## config.mk

```make
export PLATFORM = ihp-sg13g2
export DESIGN_NAME = plic_claim_agent
export DESIGN_NICKNAME = d
export VERILOG_FILES = /design/src/rtl/plic_agent_pkg.sv /design/src/rtl/plic_agent_timer.sv /design/src/rtl/plic_claim_agent.sv
export SDC_FILE = /design/constraint.sdc
export NUM_CORES = 1
export LEC_CHECK = 0
export BUFFER_PORTS_ARGS = -buffer_cell sg13g2_buf_2
export CORE_MARGIN = 20
export CORE_UTILIZATION = 40
export DETAILED_ROUTE_END_ITERATION = 8
export PLACE_DENSITY = 0.74
export SLEW_MARGIN = 20
export SYNTH_ARGS = -nofsm -noshare
export SYNTH_HDL_FRONTEND = slang
export SYNTH_SLANG_ARGS = --single-unit
```

## constraint.sdc

```tcl
create_clock -name clk_i -period 3.68 [get_ports clk_i]
set_input_delay 0.736 -clock clk_i [delete_from_list [all_inputs] [get_ports clk_i]]
set_output_delay 0.736 -clock clk_i [all_outputs]
set_load 0.02 [all_outputs]
```

## src/rtl/plic_agent_pkg.sv

```systemverilog
// Shared types and constants for the PLIC claim/complete agent.
package plic_agent_pkg;

  typedef enum logic [2:0] {
    IDLE,
    CLAIM_REQ,
    CLAIM_RSP,
    DISPATCH,
    WAIT_DONE,
    COMPL_REQ,
    COOLDOWN
  } state_e;

  localparam logic [31:0] ClaimOffset = 32'h0020_0004;

  // ID 0 means "nothing pending"; IDs beyond the source count cannot be real.
  function automatic logic is_spurious(input logic [31:0] id, input logic [31:0] num_src);
    return (id == 32'd0) || (id > num_src);
  endfunction

endpackage

```

## src/rtl/plic_agent_timer.sv

```systemverilog
// Loadable down-counter; expire is high while the count sits at zero.
module plic_agent_timer #(
  parameter int W = 11
) (
  input  logic         clk_i,
  input  logic         rst_i,
  input  logic         load,
  input  logic [W-1:0] load_val,
  input  logic         enable,
  output logic         expire
);

  logic [W-1:0] count_reg;

  always_ff @(posedge clk_i) begin
    if (rst_i) begin
      count_reg <= '0;
    end else if (load) begin
      count_reg <= load_val;
    end else if (enable && (count_reg != '0)) begin
      count_reg <= count_reg - 1'b1;
    end
  end

  assign expire = (count_reg == '0);

endmodule

```

## src/rtl/plic_claim_agent.sv

```systemverilog
// Hardware PLIC claim agent: claims an interrupt, dispatches it to a handler,
// waits for done (or a timeout) and writes the completion back.
module plic_claim_agent
  import plic_agent_pkg::*;
#(
  parameter int          NumSrc      = 32,
  parameter int          IdW         = $clog2(NumSrc) + 1,
  parameter logic [31:0] BaseAddr    = 32'h0,
  parameter int          CooldownCyc = 3,
  parameter int          TimeoutCyc  = 1024
) (
  input  logic           clk_i,
  input  logic           rst_i,
  input  logic           enable_i,
  input  logic           irq_external_i,
  output logic           reg_en_o,
  output logic           reg_we_o,
  output logic [31:0]    reg_addr_o,
  output logic [31:0]    reg_wdata_o,
  input  logic [31:0]    reg_rdata_i,
  input  logic           reg_ready_i,
  output logic           evt_valid_o,
  output logic [IdW-1:0] evt_id_o,
  input  logic           evt_ready_i,
  input  logic           done_valid_i,
  input  logic [IdW-1:0] done_id_i,
  output logic           busy_o,
  output logic           timeout_o,
  output logic           mismatch_o,
  output logic [15:0]    spurious_cnt_o,
  input  logic           clr_err_i
);

  localparam int TmrMax = (TimeoutCyc > CooldownCyc) ? TimeoutCyc : CooldownCyc;
  localparam int TmrW   = $clog2(TmrMax + 1);

  state_e            state_reg, state_next;
  logic [IdW-1:0]    id_reg, id_next;
  logic [IdW-1:0]    rsp_id;
  logic              rdata_unused;

  logic              reg_en_reg, reg_we_reg, evt_valid_reg, busy_reg;
  logic [31:0]       reg_addr_reg, reg_wdata_reg;
  logic [IdW-1:0]    evt_id_reg;
  logic              timeout_reg, mismatch_reg, mismatch_next;
  logic [15:0]       spur_cnt_reg;

  logic              tmr_load, tmr_en, tmr_expire;
  logic [TmrW-1:0]   tmr_load_val;
  logic              spur_inc, timeout_set;
  logic              access_next;

  assign rsp_id       = reg_rdata_i[IdW-1:0];
  assign rdata_unused = ^reg_rdata_i[31:IdW];

  plic_agent_timer #(.W(TmrW)) u_timer (
    .clk_i    (clk_i),
    .rst_i    (rst_i),
    .load     (tmr_load),
    .load_val (tmr_load_val),
    .enable   (tmr_en),
    .expire   (tmr_expire)
  );

  always_comb begin
    state_next    = state_reg;
    id_next       = id_reg;
    tmr_load      = 1'b0;
    tmr_load_val  = '0;
    tmr_en        = 1'b0;
    spur_inc      = 1'b0;
    timeout_set   = 1'b0;
    mismatch_next = 1'b0;
    case (state_reg)
      IDLE: begin
        if (enable_i && irq_external_i) state_next = CLAIM_REQ;
      end
      CLAIM_REQ: begin
        if (reg_ready_i) state_next = CLAIM_RSP;
      end
      CLAIM_RSP: begin
        id_next = rsp_id;
        if (is_spurious(32'(rsp_id), 32'(NumSrc))) begin
          spur_inc     = 1'b1;
          state_next   = COOLDOWN;
          tmr_load     = 1'b1;
          tmr_load_val = TmrW'(CooldownCyc - 1);
        end else begin
          state_next = DISPATCH;
        end
      end
      DISPATCH: begin
        if (evt_ready_i) begin
          state_next   = WAIT_DONE;
          tmr_load     = 1'b1;
          tmr_load_val = TmrW'(TimeoutCyc - 1);
        end
      end
      WAIT_DONE: begin
        tmr_en = 1'b1;
        // A matching done beats a simultaneous timeout expiry.
        if (done_valid_i && (done_id_i == id_reg)) begin
          state_next = COMPL_REQ;
        end else begin
          mismatch_next = done_valid_i;
          if (tmr_expire) begin
            timeout_set = 1'b1;
            state_next  = COMPL_REQ;
          end
        end
      end
      COMPL_REQ: begin
        if (reg_ready_i) begin
          state_next   = COOLDOWN;
          tmr_load     = 1'b1;
          tmr_load_val = TmrW'(CooldownCyc - 1);
        end
      end
      COOLDOWN: begin
        tmr_en = 1'b1;
        if (tmr_expire) state_next = IDLE;
      end
      default: state_next = IDLE;
    endcase
  end

  assign access_next = (state_next == CLAIM_REQ) || (state_next == COMPL_REQ);

  // Outputs are decoded from the next state so they leave a flop directly.
  always_ff @(posedge clk_i) begin
    if (rst_i) begin
      state_reg     <= IDLE;
      id_reg        <= '0;
      reg_en_reg    <= 1'b0;
      reg_we_reg    <= 1'b0;
      reg_addr_reg  <= '0;
      reg_wdata_reg <= '0;
      evt_valid_reg <= 1'b0;
      evt_id_reg    <= '0;
      busy_reg      <= 1'b0;
      timeout_reg   <= 1'b0;
      mismatch_reg  <= 1'b0;
      spur_cnt_reg  <= '0;
    end else begin
      state_reg     <= state_next;
      id_reg        <= id_next;
      reg_en_reg    <= access_next;
      reg_we_reg    <= (state_next == COMPL_REQ);
      reg_addr_reg  <= access_next ? (BaseAddr + ClaimOffset) : 32'h0;
      reg_wdata_reg <= (state_next == COMPL_REQ) ? 32'(id_next) : 32'h0;
      evt_valid_reg <= (state_next == DISPATCH);
      evt_id_reg    <= (state_next == DISPATCH) ? id_next : '0;
      busy_reg      <= (state_next != IDLE);
      mismatch_reg  <= mismatch_next;
      if (clr_err_i) begin
        timeout_reg  <= 1'b0;
        spur_cnt_reg <= '0;
      end else begin
        if (timeout_set) timeout_reg <= 1'b1;
        if (spur_inc && (spur_cnt_reg != 16'hFFFF)) spur_cnt_reg <= spur_cnt_reg + 16'd1;
      end
    end
  end

  assign reg_en_o       = reg_en_reg;
  assign reg_we_o       = reg_we_reg;
  assign reg_addr_o     = reg_addr_reg;
  assign reg_wdata_o    = reg_wdata_reg;
  assign evt_valid_o    = evt_valid_reg;
  assign evt_id_o       = evt_id_reg;
  assign busy_o         = busy_reg;
  assign timeout_o      = timeout_reg;
  assign mismatch_o     = mismatch_reg;
  assign spurious_cnt_o = spur_cnt_reg;

endmodule
```

==> results.py, run 1 <==
metrics = {
    "die": {
        "io-pin-count": 138,
        "die_height_um": 157,
        "dieArea_um2": 24500,
        "core_area_um2": 13200,
        "std_cell_rows": 30,
        "floorplan.tapcells": 0,
        "dieWidth_um": 157,
        "initial_standard_cell_utilization_of_the_core_pct": 41.3,
    },
    "min_path": {
        "cell_depth_of_the_worst_hold_path": 2,
        "hold_path.class": "flop to flop",
        "worst_hold_path.endpoint": "timeout_o",
        "worstHoldStart": "timeout_o",
    },
    "timing": {
        "final-max-slew-violation-count": 0,
        "final-hold-violation-count": 0,
        "fanout_violations": 0,
        "max_slew.worst_pin.slew_ps": 417,
        "grt_setup_unrepaired": "no",
        "timing.max_slew.rel_slack_pct": 83.4,
        "finalCritPeriodShare_pct": 52.2,
        "finalWorstPathRequiredPeriod_ps": 1920,
        "clock-skew-final_ps": 8.83,
        "setup_tns_ps": 0,
        "report.final.setup_viol": 0,
        "max_freq_mhz": 521,
    },
    "global_routing": {
        "use_metal2_pct": 14.6,
        "metal3_track_demand_over_resource_pct": 10.1,
        "grt_use_total_pct": 6.05,
        "gr-usage-metal4_pct": 0,
        "global_route_wire_length_before_repair_mm": 16.5,
        "grt_max_degree": 9,
        "grt-busiest-layer": "Metal2",
        "globalRoute.totalOverflow": 0,
        "first_global_vias": 2499,
        "antenna_violations_before_repair": 0,
    },
    "critical_path": {
        "critical_path_class": "primary input to flop",
        "timing.critical_path.from_type": "primary input",
        "reg2reg_to": "spurious_cnt_o[8]",
        "path_delay_family": "compound AO/OA/AOI/OAI gates",
        "cell_by_cell_trace_of_the_critical_path": "buf_2 -> or4_1 -> o21ai_1 -> a21o_1 -> buf_1 -> buf_1 -> o21ai_1 -> a21oi_1",
        "worst_ep_required_time_ps": 3790,
        "cp_data_arrival_time_ps": 2030,
        "critical_path.slowest_cell": "sg13g2_or4_1",
        "worst_r2r_startpoint": "state_reg[2]",
        "critPathBufInv": 3,
        "critical_path.endpoint_type": "flop",
        "worstRegToRegCells": 8,
        "worst-path-max-fanout": 8,
        "regToRegSetupSlack_ps": 2160,
        "timing.critical_path.slowest_cell_delay_ps": 230,
    },
    "synth": {
        "netlist_top_cells_count": "64 x sg13g2_buf_1, 54 x sg13g2_dfrbpq_1, 31 x sg13g2_and2_1",
        "synth.ff_latch_count": 54,
        "yosys_most_used_dff": "sg13g2_dfrbpq_1",
        "yosysTopAreaCell": "sg13g2_dfrbpq_1",
        "yosys_warnings": 1,
        "post-synth-top-count-cell": "sg13g2_buf_1",
        "netlist-cell-type-count": 35,
        "synth_cells": 344,
        "netlist.area_leader.share_pct": 48.7,
        "netlist_area_um2": 5430,
        "synth.top_cells.by_area": "sg13g2_dfrbpq_1 49%, sg13g2_buf_1 8.5%, sg13g2_and2_1 5.2%",
        "synth_seq_area_share_pct": 48.7,
        "synthesis.area_per_instance_um2": 15.8,
    },
    "final_layout": {
        "largest_register_ffs": 16,
        "n_antenna_cell": 0,
        "finalNetCount": 504,
        "layout-drive-gt1-share_pct": 15.3,
        "syn2layout_area_growth_pct": 17.4,
        "finalCoreUtilization_pct": 48.4,
    },
    "clock_network": {
        "post_cts_resized": 0,
        "cts_max_level": 3,
        "insertion_delay_ps": 230,
        "max-clock-path-buffers": 2,
        "clkTransAtPathRegs_ps": 60,
        "cts_hold_buf": 0,
        "postCtsSetupRepairBufs": 0,
        "root_buffer": "sg13g2_buf_4",
        "cts_made_buffers": 9,
        "tritoncts": "built",
        "tritoncts_num_sinks": 54,
    },
    "place": {
        "dp_hpwl_mm": 8.94,
        "io_buffers": 55,
        "place_congestion": 0.581,
    },
    "detailed_routing": {
        "route.vias.total": 2431,
        "detail_route.iter0.violations": 142,
        "post-route-drc-count": 0,
        "drtAntennaViolNets": 0,
        "routed_wirelength_normalized_by_instance_count_um": 23.9,
        "drt-vias-per-instance": 5.31,
        "drt-total-wl_mm": 11.0,
        "drt-pass1-iter-count": 4,
    },
    "outcome": {
        "status": "finished clean",
    },
    "pwr": {
        "cellPowerDensity_nw_per_um2": 181,
        "leakage_uw": 0.446,
        "irDropWorstVdd_mv": 4.09,
    },
    "job": {
        "maxCapViolCount": 0,
    },
}
## through the flow
| step | hold slack [ps] | cell area (um^2) | total power [uW] | setup WS, ps | instances |
|---|---|---|---|---|---|
| after floorplan | 298 | 6220 | 928 | 1920 | 452 |
| after global placement | 280 | 6240 | 940 | 1570 | 447 |
| after detailed placement | 285 | 6240 | 942 | 1530 | 447 |
| after CTS | 298 | 6380 | 1150 | 1780 | 458 |
| after global routing | 320 | 6380 | 1190 | 1690 | 458 |
| final | 299 | 6380 | 1150 | 1760 | 458 |
## kinds of logic after synthesis
logic type,Yosys count,synth area share [%]
flops,54,48.7
xor+xnor,7,1.87
simple gates,135,24.7
mux,8,2.70
other cells,2,0.267
buf+inv,83,11.5
compound gates,55,10.2
## area by class of cell
class | count | area (um^2)
multi-input combinational | 205 | 2150
clock buffer | 9 | 131
fill | 794 | 6790
timing repair buffer | 65 | 572
clock inverter | 2 | 10.9
inverter | 13 | 70.8
sequential | 54 | 2650
tie | 110 | 798
## routing by layer
layer / part of all wire, % / wire length [um]
Metal5: 0.082 / 9
Metal4: 2.1 / 228
Metal3: 47 / 5150
Metal2: 51 / 5570
## layout by cell type, fill, tap and decap left out, types with 8 or more instances in the layout
master / Yosys / final
sg13g2_a21oi_1: 22 / 22
sg13g2_and2_1: 31 / 31
sg13g2_and3_1: 9 / 9
sg13g2_buf_1: 64 / 10
sg13g2_buf_2: 3 / 55
sg13g2_buf_4: 1 / 9
sg13g2_dfrbpq_1: 54 / 54
sg13g2_inv_1: 13 / 15
sg13g2_nand2_1: 13 / 13
sg13g2_nand3_1: 13 / 13
sg13g2_nand4_1: 11 / 11
sg13g2_nor2_1: 10 / 10
sg13g2_nor3_1: 12 / 12
sg13g2_o21ai_1: 20 / 20
sg13g2_or3_1: 8 / 8
sg13g2_tiehi: 1 / 54
sg13g2_tielo: 1 / 56
## how the worst max path moves through the flow
stage	to	depth (start not counted)	startpoint	slack, ps
finish	spurious_cnt_o[5]	8	reg_rdata_i[3]	1760
global placement	spurious_cnt_o[6]	8	reg_rdata_i[3]	1570
CTS	spurious_cnt_o[5]	8	reg_rdata_i[3]	1780
global route	spurious_cnt_o[5]	8	reg_rdata_i[3]	1690
detailed placement	spurious_cnt_o[5]	8	reg_rdata_i[3]	1530
floorplan	u_timer.count_reg[10]	7	reg_rdata_i[3]	1920
## worst reg2reg max path: stages (launching register included)
cell and delay [ps]:
sg13g2_dfrbpq_1 220, sg13g2_buf_1 130, sg13g2_nor2b_1 130, sg13g2_nand2_2 80, sg13g2_buf_1 180, sg13g2_a21oi_2 150, sg13g2_buf_1 180, sg13g2_nand4_1 130
sg13g2_a221oi_1 170
## where the power goes
group / switching, uW / internal, uW
combinational: 81.6 / 34.6
clock: 123 / 91.9
sequential: 8.43 / 811
(Power assumes the default switching activity.)
==> run 2, diff against run 1 <==
- ABC_AREA: not set -> 1
- clock period: 3.68 -> 1.91 ns (I/O delays scaled with it)
==> run 2 against run 1 <==
Total power rose by 130%; clock-buffer cell count did not move; cell count rose by 10%; sequential cell count did not move; largest power group unchanged; highest routed layer is now Metal4.
==> results.py, run 2 <==
metrics = {
    "outcome": {
        "status": "finished clean",
    },
    "clock_network": {
        "clkTransAtPathRegs_ps": 50,
        "tritoncts_num_sinks": 54,
        "root_buffer": "sg13g2_buf_4",
        "insertion_delay_ps": 230,
        "tritoncts": "built",
        "max-clock-path-buffers": 2,
        "cts_made_buffers": 9,
        "cts_max_level": 3,
    },
    "timing": {
        "max_slew.worst_pin.slew_ps": 222,
        "report.final.setup_viol": 0,
        "fanout_violations": 0,
        "final-hold-violation-count": 0,
        "timing.max_slew.rel_slack_pct": 91.1,
        "max_freq_mhz": 565,
        "holdWs_ps": 295,
        "final-max-slew-violation-count": 0,
        "finalWorstPathRequiredPeriod_ps": 1770,
        "finalCritPeriodShare_pct": 92.7,
        "clock-skew-final_ps": 7.39,
    },
    "synth": {
        "synth_seq_area_share_pct": 49.2,
        "post-synth-top-count-cell": "sg13g2_buf_1",
        "post_synth_mux_area_share_pct": 0,
        "synth_cells": 379,
        "yosys_most_used_dff": "sg13g2_dfrbpq_1",
        "yosysTopAreaCell": "sg13g2_dfrbpq_1",
        "synth.top_cells.by_area": "sg13g2_dfrbpq_1 49%, sg13g2_buf_1 8.4%, sg13g2_nand2_1 6.1%",
        "yosys_warnings": 1,
        "synth_comb_area_leader": "simple AND/OR/NAND/NOR gates",
        "netlist_area_um2": 5380,
        "synth-xor-area-share_pct": 2.70,
        "netlist-cell-type-count": 31,
        "synthesis.area_per_instance_um2": 14.2,
        "synth.ff_latch_count": 54,
        "netlist.area_leader.share_pct": 49.2,
        "synth_compound_area_share_pct": 9.04,
        "synth-simple-area-share_pct": 25.6,
        "netlist_top_cells_count": "62 x sg13g2_buf_1, 54 x sg13g2_dfrbpq_1, 45 x sg13g2_nand2_1",
    },
    "detailed_routing": {
        "drt-pass1-iter-count": 4,
        "post-route-drc-count": 0,
        "drt-total-wl_mm": 10.6,
        "drtAntennaViolNets": 0,
        "routed_wirelength_normalized_by_instance_count_um": 21.0,
        "route.vias.total": 2397,
        "drt-vias-per-instance": 4.74,
        "metal3WireLength_mm": 4.47,
        "dr_top_layer": "Metal4",
        "detail_route.iter0.violations": 195,
        "metal2_length_mm": 5.93,
        "dr_wl_metal4_um": 231,
    },
    "die": {
        "initial_standard_cell_utilization_of_the_core_pct": 42.4,
        "floorplan.tapcells": 0,
        "die_height_um": 156,
        "dieWidth_um": 156,
        "core_area_um2": 12700,
        "std_cell_rows": 29,
        "dieArea_um2": 24300,
        "io-pin-count": 138,
    },
    "global_routing": {
        "globalRoute.totalOverflow": 0,
        "global_route_wire_length_before_repair_mm": 15.7,
        "grt_max_degree": 9,
        "first_global_vias": 2385,
        "antenna_violations_before_repair": 0,
        "grt_use_total_pct": 5.83,
    },
    "final_layout": {
        "most_frequent_standard_cell_in_the_layout_excluding_fill_and_tap_cells": "sg13g2_buf_2",
        "finalCoreUtilization_pct": 51.0,
        "n_antenna_cell": 0,
        "finalNetCount": 552,
        "largest_register_ffs": 16,
        "layout-drive-gt1-share_pct": 18.0,
        "layout_common_cells": "57 x sg13g2_buf_2, 56 x sg13g2_tielo, 54 x sg13g2_tiehi",
        "syn2layout_area_growth_pct": 20.1,
    },
    "critical_path": {
        "cell_by_cell_trace_of_the_critical_path": "nand2_2 -> nor3_2 -> nand4_1 -> nor3_2 -> nand3_1 -> nor3_2 -> nand3_1 -> buf_1 -> nand2_1 -> nand2_1 -> a21oi_1",
        "critical_path_class": "flop to flop",
        "timing.critical_path.slowest_cell_delay_ps": 230,
        "critPathBufInv": 1,
        "critical_path.slowest_cell": "sg13g2_dfrbpq_2",
        "worst-path-max-fanout": 5,
        "critical_path.endpoint_type": "flop",
        "cp_data_arrival_time_ps": 1870,
        "worst_ep_required_time_ps": 2010,
        "path_delay_family": "simple AND/OR/NAND/NOR gates",
        "timing.critical_path.from_type": "flop",
        "cpMostUsedCell": "sg13g2_nor3_2",
        "regToRegSetupSlack_ps": 140,
    },
    "pwr": {
        "irDropWorstVdd_mv": 6.81,
        "cellPowerDensity_nw_per_um2": 402,
        "leakage_uw": 0.406,
    },
    "min_path": {
        "hold_path.class": "flop to flop",
    },
    "job": {
        "maxCapViolCount": 0,
    },
    "place": {
        "io_buffers": 55,
        "place_congestion": 0.559,
        "dp_hpwl_mm": 8.76,
    },
}
## run 2: cell count changes in the layout (fill, tap and decap cells not counted), moves of 6 or more
cell	delta
sg13g2_nand2_1	+32
sg13g2_nor2_1	+31
sg13g2_and2_1	-28
sg13g2_inv_1	+24
sg13g2_or3_1	-8
sg13g2_a221oi_1	-7
sg13g2_and3_1	-7
sg13g2_mux2_1	-7
sg13g2_nand4_1	-6
sg13g2_nor2_2	+6
## run 2: worst paths after layout
| check | start | endpoint | cells after the start |
|---|---|---|---|
| setup / recovery | spurious_cnt_o[0] | spurious_cnt_o[12] | 11 |
| hold / removal | u_timer.count_reg[10] | u_timer.count_reg[10] | 2 |
| setup reg to reg | spurious_cnt_o[0] | spurious_cnt_o[12] | 11 |
| hold reg to reg | u_timer.count_reg[10] | u_timer.count_reg[10] | 2 |
## run 2: logic make-up after synthesis
kind of cell / Yosys count
compound gates: 49
flops: 54
buf+inv: 104
other cells: 2
xor+xnor: 10
simple gates: 160
## run 2: worst reg2reg max path, stage by stage, from the launching register on
cell and delay, ps:
sg13g2_dfrbpq_2 230, sg13g2_nand2_2 80, sg13g2_nor3_2 140, sg13g2_nand4_1 210, sg13g2_nor3_2 170, sg13g2_nand3_1 180
sg13g2_nor3_2 120, sg13g2_nand3_1 160, sg13g2_buf_1 110, sg13g2_nand2_1 90, sg13g2_nand2_1 70, sg13g2_a21oi_1 80
## run 2: per-stage QoR
stage               setup WS (ps)  TNS [ps]  std cells  total power, uW  cell area [um^2]
floorplan                     357         0        487             2100              6170
global placement              141         0        491             2180              6290
detailed placement           57.4         0        491             2190              6290
CTS                          31.8         0        502             2610              6430
global route                -12.1     -12.5        506             2730              6460
finish                        140         0        506             2600              6460
## run 2: per-layer routing
layer | up-vias | track usage, %
Metal4 | 0 | 0
Metal5 | - | 0
Metal1 | 1339 | -
Metal3 | 54 | 9.03
Metal2 | 1004 | 15.0
## run 2: area by class of cell
cell class	instances	area (um^2)
Clock buffer	9	131
Clock inverter	2	10.9
Fill cell	758	6220
Inverter	40	238
Multi-Input combinational cell	219	2010
Sequential cell	54	2650
Tie cell	110	798
Timing Repair Buffer	72	626
## run 2: power breakdown
part | total, uW | internal (uW) | switching, uW
logic | 521 | 177 | 344
clock network | 413 | 177 | 236
registers | 1660 | 1630 | 32.5
## run 2: timing repair
action / in CTS / in global routing
setup endpoints to repair: 0 / 14
hold buffers: 0 / 0
resized for setup: 0 / 4
setup buffers: 0 / 4
==> run 3, diff against run 2 <==
- REMOVE_ABC_BUFFERS: not set -> 1
- clock period: 1.91 -> 2.1 ns (I/O delays scaled with it)
==> run 3 against run 2 <==
Clock power shrank 8.2%; clock skew shrank 1.1 ps; routed wire length shrank 0.42%; largest cell class unchanged; non-clock buffer count shrank 1.
==> results.py, run 3 (synthesis results as in run 2) <==
metrics = {
    "timing": {
        "timing.max_slew.rel_slack_pct": 89.7,
        "finalWorstPathRequiredPeriod_ps": 1800,
        "clock-skew-final_ps": 6.33,
        "final-max-slew-violation-count": 0,
        "finalCritPeriodShare_pct": 85.7,
        "holdWs_ps": 294,
        "max_freq_mhz": 556,
        "setup_tns_ps": 0,
        "grt_setup_unrepaired": "no",
        "final-hold-violation-count": 0,
        "report.final.setup_viol": 0,
        "fanout_violations": 0,
        "max_slew.worst_pin.slew_ps": 259,
    },
    "clock_network": {
        "cts_made_buffers": 9,
        "root_buffer": "sg13g2_buf_4",
        "insertion_delay_ps": 230,
        "max-clock-path-buffers": 2,
        "cts_max_level": 3,
        "cts_hold_buf": 0,
        "clkTransAtPathRegs_ps": 50,
        "tritoncts_num_sinks": 54,
        "tritoncts": "built",
    },
    "global_routing": {
        "globalRoute.totalOverflow": 0,
        "grt_use_total_pct": 6.00,
        "global_route_wire_length_before_repair_mm": 16.3,
        "antenna_violations_before_repair": 0,
        "first_global_vias": 2497,
        "grt_max_degree": 9,
    },
    "final_layout": {
        "syn2layout_area_growth_pct": 20.0,
        "stdcell_area_um2": 6460,
        "most_frequent_standard_cell_in_the_layout_excluding_fill_and_tap_cells": "sg13g2_tielo",
        "largest_register_ffs": 16,
        "layout-drive-gt1-share_pct": 17.4,
        "layout_common_cells": "56 x sg13g2_tielo, 55 x sg13g2_buf_2, 54 x sg13g2_dfrbpq_1, 54 x sg13g2_tiehi, 45 x sg13g2_nand2_1",
        "n_antenna_cell": 0,
        "finalNetCount": 551,
        "finish.cell_count_without_fillers": 505,
    },
    "detailed_routing": {
        "detail_route.iter0.violations": 90,
        "drt-pass1-iter-count": 4,
        "post-route-drc-count": 0,
        "drt-vias-per-instance": 4.75,
        "drtAntennaViolNets": 0,
        "route.vias.total": 2400,
        "drt-total-wl_mm": 10.6,
        "routed_wirelength_normalized_by_instance_count_um": 21.0,
    },
    "critical_path": {
        "cpMostUsedCell": "sg13g2_nor3_2",
        "cell_by_cell_trace_of_the_critical_path": "nand2_2 -> nor3_2 -> nand4_1 -> nor3_2 -> nand3_1 -> nor3_2 -> nand3_1 -> buf_4 -> buf_1 -> nand2_1 -> nand2_1 -> a21oi_1",
        "timing.critical_path.slowest_cell_delay_ps": 250,
        "worst-path-max-fanout": 8,
        "critPathBufInv": 2,
        "critical_path.slowest_cell": "sg13g2_dfrbpq_1",
        "worst_ep_required_time_ps": 2210,
        "critical_path_class": "flop to flop",
        "timing.critical_path.from_type": "flop",
        "path_delay_family": "simple AND/OR/NAND/NOR gates",
        "cp_data_arrival_time_ps": 1910,
        "critical_path.endpoint_type": "flop",
    },
    "die": {
        "dieWidth_um": 156,
        "floorplan.tapcells": 0,
        "io-pin-count": 138,
        "dieArea_um2": 24300,
        "core_area_um2": 12700,
        "initial_standard_cell_utilization_of_the_core_pct": 42.4,
        "std_cell_rows": 29,
        "die_height_um": 156,
    },
    "pwr": {
        "cellPowerDensity_nw_per_um2": 367,
        "irDropWorstVdd_mv": 3.36,
        "leakage_uw": 0.409,
    },
    "outcome": {
        "status": "finished clean",
    },
    "place": {
        "place_congestion": 0.565,
        "placed_cell_area_um2": 6290,
        "io_buffers": 55,
        "dp_hpwl_mm": 8.82,
        "dpl.cell_count": 492,
    },
    "min_path": {
        "hold_path.class": "flop to flop",
    },
    "job": {
        "maxCapViolCount": 0,
    },
}
## run 3: metrics by stage
step | power, uW | utilization, % | worst slack [ps]
final | 2370 | 50.9 | 301
after detailed placement | 2000 | 49.6 | 233
after global placement | 1980 | 49.6 | 303
after global routing | 2490 | 50.9 | 101
after floorplan | 1880 | - | 169
after CTS | 2380 | 50.7 | 198
## run 3: layout make-up
type | instances | area [um^2]
fill | 758 | 6230
sequential | 54 | 2650
multi-input combinational | 219 | 2010
tie | 110 | 798
timing repair buffer | 71 | 622
inverter | 40 | 238
clock buffer | 9 | 131
clock inverter | 2 | 10.9
## run 3: tightest hold or removal path, cell delays in order (launching register included)
cell and delay (ps):
sg13g2_dfrbpq_1 180, sg13g2_inv_1 40, sg13g2_nor4_1 40
## run 3: power breakdown
| part | switching, uW | internal [uW] |
|---|---|---|
| Sequential | 29.8 | 1480 |
| Combinational | 316 | 163 |
| Clock | 218 | 161 |
| Total | 564 | 1810 |
## run 3: path summary, 6_finish.rpt
path | from | to | slack [ps] | depth (start not counted)
setup / recovery | spurious_cnt_o[0] | spurious_cnt_o[2] | 300 | 12
hold / removal | u_timer.count_reg[10] | u_timer.count_reg[10] | 290 | 2
setup reg to reg | spurious_cnt_o[0] | spurious_cnt_o[2] | 300 | 12
hold reg to reg | u_timer.count_reg[10] | u_timer.count_reg[10] | 290 | 2
## run 3: what timing repair did
| action | in CTS | in global routing |
|---|---|---|
| setup endpoints to repair | 0 | 3 |
| setup buffers | 0 | 2 |
| gates resized for setup | 0 | 0 |
## run 3: routing by layer
metal	routed length (um)	vias to the layer above	track usage, %	part of all wire (%)
Metal1	-	1338	-	-
Metal2	5590	1027	14.6	53
Metal3	4880	35	9.96	46
Metal4	117	0	0	1.1
Metal5	0	-	0	0
